### config.mk
export PLATFORM = ihp-sg13g2
export DESIGN_NAME = pc_fetch_flat
export DESIGN_NICKNAME = d
export VERILOG_FILES = /design/src/rtl/pc_fetch_if.sv /design/src/rtl/pc_fetch.sv /design/src/flat_wrapper.sv
export SDC_FILE = /design/constraint.sdc
export NUM_CORES = 1
export LEC_CHECK = 0
export BUFFER_PORTS_ARGS = -buffer_cell sg13g2_buf_2
export CAP_MARGIN = 0
export CORE_ASPECT_RATIO = 1.4
export CORE_MARGIN = 24
export CORE_UTILIZATION = 55
export DETAILED_ROUTE_END_ITERATION = 12
export PLACE_DENSITY = 0.91
export SYNTH_ARGS = -nofsm -noshare
export SYNTH_HDL_FRONTEND = slang
export SYNTH_SLANG_ARGS = --single-unit
### constraint.sdc
create_clock -name clk -period 1.6 [get_ports clk]
set_input_delay 0.16 -clock clk [delete_from_list [all_inputs] [get_ports clk]]
set_output_delay 0.16 -clock clk [all_outputs]
set_load 0.05 [all_outputs]
### src/rtl/pc_fetch_if.sv
// Fetch-unit bus bundle: next-PC redirect, instruction-memory request/response, decode delivery.
// master = pc_fetch side, slave = surrounding pipeline/memory side.
interface pc_fetch_if;
  logic [31:0] npc_in;
  logic        npc_load;
  logic        imem_req_valid;
  logic        imem_req_ready;
  logic [31:0] imem_addr;
  logic        imem_rsp_valid;
  logic [31:0] imem_rsp_data;
  logic        inst_valid;
  logic        inst_ready;
  logic [31:0] inst;
  logic [31:0] inst_pc;
  logic        fetch_err;

  modport master (
    input  npc_in, npc_load, imem_req_ready, imem_rsp_valid, imem_rsp_data, inst_ready,
    output imem_req_valid, imem_addr, inst_valid, inst, inst_pc, fetch_err
  );

  modport slave (
    output npc_in, npc_load, imem_req_ready, imem_rsp_valid, imem_rsp_data, inst_ready,
    input  imem_req_valid, imem_addr, inst_valid, inst, inst_pc, fetch_err
  );
endinterface

### src/rtl/pc_fetch.sv
// PC register + single-outstanding imem fetch + DEPTH-entry {pc,inst} buffer; rsp->inst_valid 1 cycle,
// requests stall while buffered+outstanding words would exceed DEPTH. Option macro: PC_FETCH_ALIGN_CHK_EN.
module pc_fetch #(
  parameter logic [31:0] RESET_PC = 32'h0000_3000,
  parameter int          DEPTH    = 2
) (
  input  logic       clk,
  input  logic       reset_n,
  pc_fetch_if.master bus
);

  localparam int            CW      = $clog2(DEPTH + 1);
  localparam int            AW      = $clog2(DEPTH);
  localparam logic [CW-1:0] DEPTH_C = CW'(DEPTH);

  typedef enum logic [1:0] {REQ, WAIT, DROP} state_t;

  typedef struct packed {
    logic [31:0] pc;
    logic [31:0] inst;
  } entry_t;

  state_t        state, state_nxt;
  logic [31:0]   fetch_pc, fetch_pc_nxt;
  logic [CW-1:0] count, count_nxt;
  entry_t        fifo_q   [DEPTH];
  entry_t        fifo_nxt [DEPTH];
  logic [AW-1:0] wr_idx;
  logic          run;
  logic          err;
  logic          req_vld;
  logic          req_hs;
  logic          push;
  logic          pop;
  logic          flush;
  logic [31:0]   npc_aligned;

`ifdef PC_FETCH_ALIGN_CHK_EN
  // Sticky: once a misaligned target is seen, fetch stays parked until reset.
  logic err_q;

  always_ff @(posedge clk or negedge reset_n) begin
    if (!reset_n) begin
      err_q <= 1'b0;
    end else if (bus.npc_load && (bus.npc_in[1:0] != 2'b00)) begin
      err_q <= 1'b1;
    end
  end

  assign err = err_q;
`else
  assign err = 1'b0;
`endif

  assign npc_aligned = bus.npc_in & 32'hFFFF_FFFC;

  // The request itself reserves a buffer slot, so a response can always be pushed.
  assign req_vld = run && !err && (state == REQ) && (count < DEPTH_C);
  assign req_hs  = req_vld && bus.imem_req_ready;
  assign pop     = (count != '0) && bus.inst_ready;
  assign flush   = bus.npc_load;

  always_comb begin
    state_nxt    = state;
    fetch_pc_nxt = fetch_pc;
    push         = 1'b0;

    if (req_hs) begin
      fetch_pc_nxt = fetch_pc + 32'd4;
    end

    case (state)
      REQ: begin
        if (req_hs) begin
          state_nxt = WAIT;
        end
      end
      WAIT: begin
        if (bus.imem_rsp_valid) begin
          push      = 1'b1;
          state_nxt = REQ;
        end
      end
      DROP: begin
        if (bus.imem_rsp_valid) begin
          state_nxt = REQ;
        end
      end
      default: state_nxt = REQ;
    endcase

    // Redirect wins: any in-flight word belongs to the old path and must be discarded.
    if (bus.npc_load) begin
      fetch_pc_nxt = npc_aligned;
      push         = 1'b0;
      if (state == REQ) begin
        state_nxt = req_hs ? DROP : REQ;
      end else begin
        state_nxt = bus.imem_rsp_valid ? REQ : DROP;
      end
    end
  end

  // Shift-register buffer: entry 0 is the head, so decode outputs come straight from flops.
  always_comb begin
    for (int i = 0; i < DEPTH; i++) begin
      fifo_nxt[i] = fifo_q[i];
    end
    count_nxt = count;
    wr_idx    = count[AW-1:0] - AW'(pop);

    if (pop) begin
      for (int i = 0; i < DEPTH - 1; i++) begin
        fifo_nxt[i] = fifo_q[i + 1];
      end
      count_nxt = count - CW'(1);
    end

    if (push) begin
      fifo_nxt[wr_idx] = '{pc: fetch_pc - 32'd4, inst: bus.imem_rsp_data};
      count_nxt        = count_nxt + CW'(1);
    end

    if (flush) begin
      count_nxt = '0;
    end
  end

  always_ff @(posedge clk or negedge reset_n) begin
    if (!reset_n) begin
      state    <= REQ;
      fetch_pc <= RESET_PC;
      count    <= '0;
      run      <= 1'b0;
      for (int i = 0; i < DEPTH; i++) begin
        fifo_q[i] <= '0;
      end
    end else begin
      state    <= state_nxt;
      fetch_pc <= fetch_pc_nxt;
      count    <= count_nxt;
      run      <= 1'b1;
      for (int i = 0; i < DEPTH; i++) begin
        fifo_q[i] <= fifo_nxt[i];
      end
    end
  end

  assign bus.imem_req_valid = req_vld;
  assign bus.imem_addr      = fetch_pc;
  assign bus.inst_valid     = (count != '0);
  assign bus.inst           = fifo_q[0].inst;
  assign bus.inst_pc        = fifo_q[0].pc;
  assign bus.fetch_err      = err;

  a_no_overflow: assert property (@(posedge clk) disable iff (!reset_n)
    !(push && !pop && (count == DEPTH_C)));

endmodule

### src/flat_wrapper.sv
// flat-port wrapper written by rule: the top's interface ports become plain ports
module pc_fetch_flat 
#(
  parameter logic [31:0] RESET_PC = 32'h0000_3000,
  parameter int          DEPTH    = 2
)
  (clk, reset_n, bus_npc_in, bus_npc_load, bus_imem_req_ready, bus_imem_rsp_valid, bus_imem_rsp_data, bus_inst_ready, bus_imem_req_valid, bus_imem_addr, bus_inst_valid, bus_inst, bus_inst_pc, bus_fetch_err);
  pc_fetch_if bus_i ();
  input  logic clk;
  input  logic reset_n;
  input wire logic [$bits(bus_i.npc_in)-1:0] bus_npc_in;
  input wire logic [$bits(bus_i.npc_load)-1:0] bus_npc_load;
  input wire logic [$bits(bus_i.imem_req_ready)-1:0] bus_imem_req_ready;
  input wire logic [$bits(bus_i.imem_rsp_valid)-1:0] bus_imem_rsp_valid;
  input wire logic [$bits(bus_i.imem_rsp_data)-1:0] bus_imem_rsp_data;
  input wire logic [$bits(bus_i.inst_ready)-1:0] bus_inst_ready;
  output wire logic [$bits(bus_i.imem_req_valid)-1:0] bus_imem_req_valid;
  output wire logic [$bits(bus_i.imem_addr)-1:0] bus_imem_addr;
  output wire logic [$bits(bus_i.inst_valid)-1:0] bus_inst_valid;
  output wire logic [$bits(bus_i.inst)-1:0] bus_inst;
  output wire logic [$bits(bus_i.inst_pc)-1:0] bus_inst_pc;
  output wire logic [$bits(bus_i.fetch_err)-1:0] bus_fetch_err;
  assign bus_i.npc_in = bus_npc_in;
  assign bus_i.npc_load = bus_npc_load;
  assign bus_i.imem_req_ready = bus_imem_req_ready;
  assign bus_i.imem_rsp_valid = bus_imem_rsp_valid;
  assign bus_i.imem_rsp_data = bus_imem_rsp_data;
  assign bus_i.inst_ready = bus_inst_ready;
  assign bus_imem_req_valid = bus_i.imem_req_valid;
  assign bus_imem_addr = bus_i.imem_addr;
  assign bus_inst_valid = bus_i.inst_valid;
  assign bus_inst = bus_i.inst;
  assign bus_inst_pc = bus_i.inst_pc;
  assign bus_fetch_err = bus_i.fetch_err;
  pc_fetch #(.RESET_PC(RESET_PC), .DEPTH(DEPTH)) u_core (.clk(clk), .reset_n(reset_n), .bus(bus_i));
endmodule
==> impl_metrics.py, run 1 <==
metrics = {
    "run_status": {
        "status": "finished, violations left",
        "violations": "max-fanout violations",
    },
    "sta": {
        "period_minus_slack_ns": 1.56,
        "skew_ns": 0.0114,
        "final-max-slew-violation-count": 0,
        "finalHoldViolations": 0,
        "slew_headroom_pct": 87.4,
        "worstMarginPinSlew_ns": 0.315,
        "drv_fanout": 1,
        "timing.final.ws_setup_ns": 0.0420,
        "fmax_mhz": 642,
        "finalSetupViolCount": 0,
        "rsz0062_at_grt": "true",
        "fin_crit_sh_pct": 97.4,
    },
    "floorplanning": {
        "taps": 0,
        "start_util_pct": 56.4,
        "rows": 51,
        "die_w_um": 189,
        "die_area_mm2": 0.0465,
        "die_h_um": 246,
        "core_mm2": 0.0272,
        "ioPinCount": 169,
    },
    "synth": {
        "synth_cell_types": 36,
        "synth_ff_type": "dfrbpq_1",
        "synth-simple-area-share_pct": 17.0,
        "yosys.area.top_type_share_pct": 51.1,
        "synth.area.mux_share_pct": 8.28,
        "syn_area_mm2": 0.0153,
        "synth_compound_area_share_pct": 9.25,
        "synth.top_cells.by_area": "dfrbpq_1, mux2_1, o21ai_1",
        "ys_ff_latch": 160,
        "synth_xor_area_share_pct": 4.92,
        "syn_avg_cell_area_um2": 17.5,
        "synth-warning-count": 1,
        "ys_seq_area_share_pct": 51.1,
        "synth_comb_area_leader": "simple AND/OR/NAND/NOR gates",
        "synth_top_cell_by_area": "dfrbpq_1",
        "syn_inst": 878,
    },
    "cells_and_area": {
        "area_growth_pct": 23.7,
        "layout_common_cells": "buf_2, dfrbpq_1, buf_1, nand2_1, o21ai_1",
        "n_antenna_cell": 0,
        "drive_gt1_share_pct": 22.1,
        "mostFrequentLayoutCell": "buf_2",
        "layout.cells.non_filler": 1135,
        "fin_nets": 1207,
    },
    "placement": {
        "globalplace.congestion": 0.553,
        "placed_cells": 1019,
        "pre_cts_ws_ns": 0.102,
        "io_buffers": 163,
        "dp_hpwl_um": 24000,
    },
    "pwr": {
        "p_comb_share_pct": 21.2,
        "powerDensity_mw_per_mm2": 727,
        "ir_drop_mv": 9.44,
        "swShare_pct": 25.6,
        "p_int_uw": 10300,
        "clock_power_share_pct": 31.0,
        "power.switching_uw": 3530,
        "power_frac_seq_pct": 47.7,
        "power.leakage_uw": 0.688,
    },
    "setup_path": {
        "path_class": "flop to flop",
        "cp_max_fo": 8,
        "arrival_ns": 1.79,
        "crit_required_ns": 1.83,
        "cp-end-kind": "flop",
        "start_kind": "flop",
    },
    "min_path": {
        "min_path_type": "input port to flop",
    },
    "clocking": {
        "worstSkewPairLatency_ns": 0.37,
        "cts_sinks": 160,
        "cts_tree": "built",
        "cts_buffers": 49,
        "cts_root_buffer": "buf_8",
        "cts_htree_levels": 5,
        "path_clk_slew_ns": 0.03,
        "cts_buffer_depth": 3,
    },
    "global_routing": {
        "grt_first_pass_wirelength_um": 51300,
        "grt_pass1_vias": 7050,
        "grt_max_degree": 17,
        "grt_usage_pct": 9.58,
        "antenna_found_initial": 0,
        "grt.overflow.total": 0,
    },
    "routing": {
        "wl_per_cell_um": 29.6,
        "first_pass_iters": 4,
        "route.vias.total": 7116,
        "wirelength_um": 33600,
        "drc": 0,
        "first_iter_violations": 506,
        "postRouteAntennaNets": 0,
        "viasPerCell": 6.27,
    },
    "flow_run": {
        "max-cap-violations": 0,
    },
}
-- routing by layer --
layer	global-route usage (%)	wire length, µm
Metal2	26.0	18500
Metal3	13.6	13800
Metal4	0.0851	1300
Metal5	0	0
-- cells in the mapped netlist (2+ instances only) --
master      n
a21oi_1    68
a22oi_1     2
and2_1     39
and3_1      7
and4_1      2
buf_1     101
buf_2      13
buf_4      21
buf_8       7
dfrbpq_1  160
inv_1      13
mux2_1     70
nand2_1    90
nand2b_1    5
nand3_1    15
nand4_1    12
nor2_1     45
nor2b_1     6
nor3_1      9
nor3_2      6
nor4_1     18
nor4_2      7
o21ai_1    83
or2_1       8
or3_1       4
or4_1       7
xnor2_1    41
xor2_1     11
-- cells by family (layout without fill, tap and decap cells) --
| group | count (synthesis) | in the layout |
|---|---|---|
| muxes | 70 | 70 |
| other | 2 | 4 |
| buffers and inverters | 156 | 411 |
| and+or+nand+nor | 283 | 283 |
| DFF | 160 | 160 |
| xor gates and xnor gates | 52 | 52 |
| AOI/OAI and AO/OA | 155 | 155 |
-- area by class of cell --
type,count,area [µm²]
fill,1128,8240
sequential,160,7840
multi-input combinational,560,6060
timing repair buffer,349,3470
clock buffer,49,1500
inverter,13,70.8
tie,4,29.0
-- registers in the layout, summed over array words and instances, names as in the netlist --
signal / count
u_core.fifo_q: 62
u_core.bus.inst: 32
u_core.bus.imem_addr: 30
u_core.run: 1
u_core.state: 2
u_core.bus.inst_pc: 31
u_core.count: 2
-- critical path, cell delays in order, from the launching register on --
cell and delay [ns]:
dfrbpq_1 0.24, or4_1 0.33, or2_1 0.15, buf_2 0.14
buf_1 0.15, o21ai_1 0.13, nor2b_1 0.17, o21ai_1 0.11
-- worst paths after layout --
| kind | start | end | slack [ns] | cells past startpoint |
|---|---|---|---|---|
| worst min-delay path | bus_npc_in[25] | u_core.bus.imem_addr[25] | 0.02 | 3 |
| worst max register to register | u_core.bus.imem_addr[5] | u_core.bus.inst_pc[20] | 0.04 | 7 |
| worst min register to register | u_core.fifo_q[55] | u_core.fifo_q[55] | 0.28 | 2 |
| worst max-delay path | u_core.bus.imem_addr[5] | u_core.bus.inst_pc[20] | 0.04 | 7 |
| max in group asynchronous | reset_n | u_core.bus.imem_addr[24] | 0.97 | 3 |
| min in group asynchronous | reset_n | u_core.bus.inst_pc[29] | 0.08 | 1 |
-- power by group through the flow --
stage                     clock, µW  sequential [µW]  combinational (µW)
after floorplan                   0             6600                2110
after CTS                      4290             6580                2920
after global placement            0             6580                2750
final                          4280             6580                2930
after detailed placement          0             6610                2790
after global routing           4490             6640                3100
-- metrics by stage --
| step | hold slack (ns) | total power [µW] | TNS, ns | util, % | instance area (µm²) |
|---|---|---|---|---|---|
| after global routing | 0.00340 | 14200 | -0.00706 | 69.7 | 19000 |
| after detailed placement | 0.275 | 9400 | 0 | 60.3 | 16400 |
| after global placement | 0.271 | 9330 | 0 | 60.3 | 16400 |
| after floorplan | 0.257 | 8720 | 0 | - | 15400 |
| after CTS | 0.000369 | 13800 | 0 | 69.5 | 18900 |
| final | 0.0203 | 13800 | 0 | 69.7 | 19000 |
-- timing repair --
action | CTS | global route
resized for setup | 0 | 1
hold buffers | 61 | 0
hold endpoints to repair | 91 | 0
setup buffers | 0 | 6
setup endpoints to repair | 0 | 6
Note: power is estimated with default switching activity, not from simulation.
==> run 2, diff against run 1 <==
==> constraint.sdc (replaced) <==
create_clock -name clk -period 1.5 [get_ports clk]
set_input_delay 0.15 -clock clk [delete_from_list [all_inputs] [get_ports clk]]
set_output_delay 0.15 -clock clk [all_outputs]
set_load 0.05 [all_outputs]
==> impl_metrics.py, run 2 (synthesis gave the netlist of run 1 again) <==
metrics = {
    "sta": {
        "period_minus_slack_ns": 1.43,
        "finalHoldViolations": 0,
        "drv_fanout": 1,
        "worstMarginPinSlew_ns": 0.304,
        "fin_worst_hold_slack_ns": 0.0114,
        "timing.final.ws_setup_ns": 0.0701,
        "fmax_mhz": 699,
        "finalSetupViolCount": 0,
        "slew_headroom_pct": 87.9,
        "rsz0062_at_grt": "false",
        "skew_ns": 0.00911,
        "tns_ns": 0,
        "final-max-slew-violation-count": 0,
        "fin_crit_sh_pct": 95.3,
    },
    "pwr": {
        "clock_power_share_pct": 31.0,
        "power.leakage_uw": 0.681,
        "powerDensity_mw_per_mm2": 774,
        "p_int_uw": 11000,
        "p_comb_share_pct": 21.4,
        "ir_drop_mv": 5.85,
        "power_frac_seq_pct": 47.6,
        "swShare_pct": 25.8,
        "power.switching_uw": 3810,
    },
    "clocking": {
        "cts_htree_levels": 5,
        "worstSkewPairLatency_ns": 0.37,
        "cts_root_buffer": "buf_8",
        "cts_sinks": 160,
        "cts_tree": "built",
        "cts_buffer_depth": 3,
        "cts_buffers": 49,
        "path_clk_slew_ns": 0.03,
    },
    "setup_path": {
        "ff2ff_path_depth": 6,
        "start_kind": "flop",
        "crit_path_start": "u_core.bus.imem_addr[5]",
        "cp-end-kind": "flop",
        "rrSetupSlack_ns": 0.07,
        "crit_required_ns": 1.75,
        "slowest_delay_ns": 0.25,
        "r2r-start": "u_core.bus.imem_addr[5]",
        "cpMaxStageDelayCell": "or2_1",
        "worstPathCellList": "nand4_1, or2_1, buf_2, nor4_1, xor2_1, mux2_1",
        "arrival_ns": 1.68,
        "cp_max_fo": 7,
        "path_class": "flop to flop",
        "reg2reg_to": "u_core.bus.imem_addr[21]",
    },
    "global_routing": {
        "antenna_found_initial": 0,
        "grt_usage_pct": 9.61,
        "grt_max_degree": 17,
        "grt_first_pass_wirelength_um": 51500,
        "grt_pass1_vias": 7114,
        "grt.overflow.total": 0,
    },
    "cells_and_area": {
        "fin_util_pct": 70.1,
        "fin_nets": 1217,
        "layout_common_cells": "buf_2, dfrbpq_1, buf_1, nand2_1, o21ai_1",
        "area_growth_pct": 24.3,
        "n_antenna_cell": 0,
        "top_register": "u_core.fifo_q",
        "nFillCells": 1128,
        "drive_gt1_share_pct": 22.1,
        "mostFrequentLayoutCell": "buf_2",
        "ff_latch_area_mm2": 0.00784,
        "multi_input_area_mm2": 0.00605,
        "largest_reg_flops": 62,
    },
    "routing": {
        "wl_per_cell_um": 29.5,
        "viasPerCell": 6.21,
        "drc": 0,
        "route.vias.total": 7112,
        "first_iter_violations": 528,
        "first_pass_iters": 5,
        "wirelength_um": 33800,
        "postRouteAntennaNets": 0,
    },
    "run_status": {
        "status": "finished, violations left",
        "violations": "max-fanout violations",
    },
    "placement": {
        "pre_cts_ws_ns": 0.0780,
        "io_buffers": 163,
        "globalplace.congestion": 0.547,
        "dp_hpwl_um": 24500,
    },
    "floorplanning": {
        "start_util_pct": 56.4,
        "core_mm2": 0.0272,
        "die_w_um": 189,
        "ioPinCount": 169,
        "die_h_um": 246,
        "rows": 51,
        "taps": 0,
        "die_area_mm2": 0.0465,
    },
    "min_path": {
        "worst_hold_path.num_cells": 3,
        "min-delay-start": "bus_npc_load",
        "whs_endpoint": "u_core.state[0]",
        "min_path_type": "input port to flop",
    },
    "flow_run": {
        "max-cap-violations": 0,
    },
}
==> run 2: power by group through the flow <==
| stage | logic (µW) | clock network (µW) | registers [µW] |
|---|---|---|---|
| 6_report | 3160 | 4580 | 7020 |
| 2_1_floorplan | 2250 | 0 | 7040 |
| 4_1_cts | 3140 | 4590 | 7000 |
| 3_3_place_gp | 2950 | 0 | 7010 |
| 3_5_place_dp | 3010 | 0 | 7040 |
| 5_1_grt | 3360 | 4780 | 7080 |
==> run 2: layer usage <==
metal / global-route usage (%) / share of wire [%] / up-vias / routed length (µm)
Metal1: - / - / 3578 / -
Metal5: 0 / 0 / - / 0
Metal4: 0.340 / 3.7 / 0 / 1250
Metal2: 25.8 / 56 / 3341 / 18900
Metal3: 13.6 / 40 / 193 / 13700
==> run 2: per-stage QoR <==
step           total power, µW  instance area (µm²)  instances
2_1_floorplan             9300                15400        880
3_3_place_gp              9960                16500       1033
3_5_place_dp             10000                16500       1033
4_1_cts                  14700                19100       1144
5_1_grt                  15200                19100       1145
6_report                 14800                19100       1145
==> run 2: area by class of cell <==
| type | instances | area share (%) |
|---|---|---|
| Multi-Input combinational cell | 560 | 31.7 |
| Timing Repair Buffer | 359 | 18.7 |
| Tie cell | 4 | 0.152 |
| Inverter | 13 | 0.371 |
| Clock buffer | 49 | 7.89 |
| Sequential cell | 160 | 41.1 |
==> run 2: worst max-delay path, delay by kind of cell, from the launching register on <==
family | cells | cell delay (ns)
simple gates | 3 | 0.69
flops | 1 | 0.22
xor+xnor | 1 | 0.16
buf+inv | 1 | 0.14
mux | 1 | 0.11
==> run 2: timing repair <==
item,CTS,global route
hold buffers,62,0
setup buffers,0,1
endpoints found under the setup margin,0,5
gates resized for setup,0,1
endpoints found under the hold margin,94,0
==> run 2: how the worst max path moves through the flow <==
stage,slack (ns),depth (start not counted),end
5_1_grt,0.005,6,u_core.bus.imem_addr[21]
3_3_place_gp,0.14,7,u_core.fifo_q[18]
3_5_place_dp,0.08,6,u_core.bus.imem_addr[22]
4_1_cts,0.04,6,u_core.bus.imem_addr[21]
2_1_floorplan,0.08,9,u_core.fifo_q[63]
6_report,0.07,6,u_core.bus.imem_addr[21]
==> run 3, diff against run 2 <==
--- a/config.mk
+++ b/config.mk
@@ -11,7 +11,8 @@
 export CORE_MARGIN = 24
 export CORE_UTILIZATION = 55
 export DETAILED_ROUTE_END_ITERATION = 12
-export PLACE_DENSITY = 0.91
+export GPL_TIMING_DRIVEN = 0
+export PLACE_DENSITY_LB_ADDON = 0.12
 export SYNTH_ARGS = -nofsm -noshare
 export SYNTH_HDL_FRONTEND = slang
 export SYNTH_SLANG_ARGS = --single-unit
==> impl_metrics.py, run 3 (synthesis gave the netlist of run 1 again) <==
metrics = {
    "cells_and_area": {
        "nFillCells": 1120,
        "fin_nets": 1349,
        "fin_util_pct": 76.0,
        "area_growth_pct": 34.8,
        "n_antenna_cell": 0,
        "top_register": "u_core.fifo_q",
        "layout_common_cells": "buf_1, buf_2, dfrbpq_1, nand2_1, o21ai_1",
        "largest_reg_flops": 62,
        "drive_gt1_share_pct": 24.7,
        "mostFrequentLayoutCell": "buf_1",
    },
    "clocking": {
        "cts_htree_levels": 5,
        "cts_root_buffer": "buf_8",
        "worstSkewPairLatency_ns": 0.37,
        "path_clk_slew_ns": 0.03,
        "cts_tree": "built",
        "cts_sinks": 160,
        "cts_buffer_depth": 3,
        "cts_buffers": 49,
    },
    "setup_path": {
        "start_kind": "flop",
        "path_class": "flop to flop",
        "arrival_ns": 1.70,
        "cp_max_fo": 8,
        "cp-end-kind": "flop",
        "crit_required_ns": 1.74,
    },
    "pwr": {
        "powerDensity_mw_per_mm2": 727,
        "ir_drop_mv": 11.6,
        "power.leakage_uw": 0.592,
    },
    "placement": {
        "globalplace.congestion": 0.569,
        "io_buffers": 162,
        "dp_hpwl_um": 27200,
    },
    "floorplanning": {
        "start_util_pct": 56.4,
        "die_h_um": 246,
        "rows": 51,
        "ioPinCount": 169,
        "die_area_mm2": 0.0465,
        "die_w_um": 189,
        "taps": 0,
        "core_mm2": 0.0272,
    },
    "sta": {
        "rsz0062_at_grt": "true",
        "fin_worst_hold_slack_ns": 0.0256,
        "fmax_mhz": 684,
        "slew_headroom_pct": 88.8,
        "finalSetupViolCount": 0,
        "period_minus_slack_ns": 1.46,
        "worstMarginPinSlew_ns": 0.280,
        "skew_ns": 0.00618,
        "fin_crit_sh_pct": 97.5,
        "drv_fanout": 1,
        "final-max-slew-violation-count": 0,
        "finalHoldViolations": 0,
    },
    "global_routing": {
        "grt.overflow.total": 0,
        "grt_first_pass_wirelength_um": 55300,
        "antenna_found_initial": 0,
        "grt_usage_pct": 10.4,
        "grt_max_degree": 17,
        "grt_pass1_vias": 7715,
    },
    "run_status": {
        "violations": "max-fanout violations",
        "status": "finished, violations left",
    },
    "routing": {
        "viasPerCell": 5.88,
        "route.vias.total": 7514,
        "first_pass_iters": 4,
        "wirelength_um": 37000,
        "drc": 0,
        "first_iter_violations": 434,
        "postRouteAntennaNets": 0,
        "wl_per_cell_um": 28.9,
    },
    "min_path": {
        "min_path_type": "input port to flop",
    },
    "flow_run": {
        "max-cap-violations": 0,
    },
}
[run 3: cell count changes in the layout (fill, tap and decap cells not counted), sizes merged]
cell | previous run | this run
buf | 346 | 478
[run 3: per-stage QoR]
step / instance area [µm²] / setup WS, ns / std cells / power [µW] / TNS [ns]
global placement: 16800 / -0.901 / 1042 / 10300 / -136.46
detailed placement: 17400 / -0.365 / 1117 / 10300 / -20.47
finish: 20700 / 0.0380 / 1277 / 15000 / 0
floorplan: 15400 / 0.0772 / 880 / 9300 / 0
global route: 20700 / -0.0344 / 1277 / 15600 / -0.428
CTS: 20300 / 0.000142 / 1255 / 15000 / 0
[run 3: area by class of cell]
class | instances | area, µm² | area share [%]
inverters | 13 | 70.8 | 0.342
tie cells | 4 | 29.0 | 0.140
clock buffers | 49 | 1500 | 7.27
multi-input cells | 560 | 6200 | 30.0
flip-flops and latches | 160 | 7850 | 38.0
repair buffers | 354 | 3710 | 17.9
plain buffers | 137 | 1320 | 6.37
[run 3: repair_timing]
item | in CTS | in global routing
resized for setup | 37 | 44
endpoints found under the hold margin | 94 | 0
hold buffers | 62 | 0
gates cloned | 0 | 0
endpoints found under the setup margin | 86 | 85
pin swaps | 16 | 31
setup buffers | 29 | 30
[run 3: path summary, 6_finish.rpt]
check | start | to | slack (ns) | depth (start not counted)
max | u_core.count[1] | u_core.bus.inst_pc[14] | 0.04 | 9
min | bus_imem_rsp_valid | u_core.state[1] | 0.03 | 4
max reg2reg | u_core.count[1] | u_core.bus.inst_pc[14] | 0.04 | 9
min reg2reg | u_core.fifo_q[50] | u_core.fifo_q[50] | 0.28 | 2
max in group asynchronous | reset_n | u_core.bus.imem_addr[19] | 0.48 | 5
min in group asynchronous | reset_n | u_core.fifo_q[55] | 0.31 | 3
[run 3: critical path, cell delays in order (launching register included)]
cell and delay, ns:
dfrbpq_1 0.23, nand2_1 0.09, o21ai_1 0.17, or2_1 0.13, buf_4 0.11, buf_4 0.10, buf_4 0.13, buf_4 0.11
buf_2 0.15, o21ai_1 0.10
[run 3: report_power, final]
part | internal (µW) | switching (µW)
registers | 6730 | 252
clock network | 3160 | 1410
logic | 1330 | 2140
[run 3: layer usage]
metal   share of wire, %  GRT usage (%)  wire length (µm)
Metal5             0.049              0                18
Metal4               3.7          0.312              1360
Metal3                41           15.1             15200
Metal2                55           27.7             20300
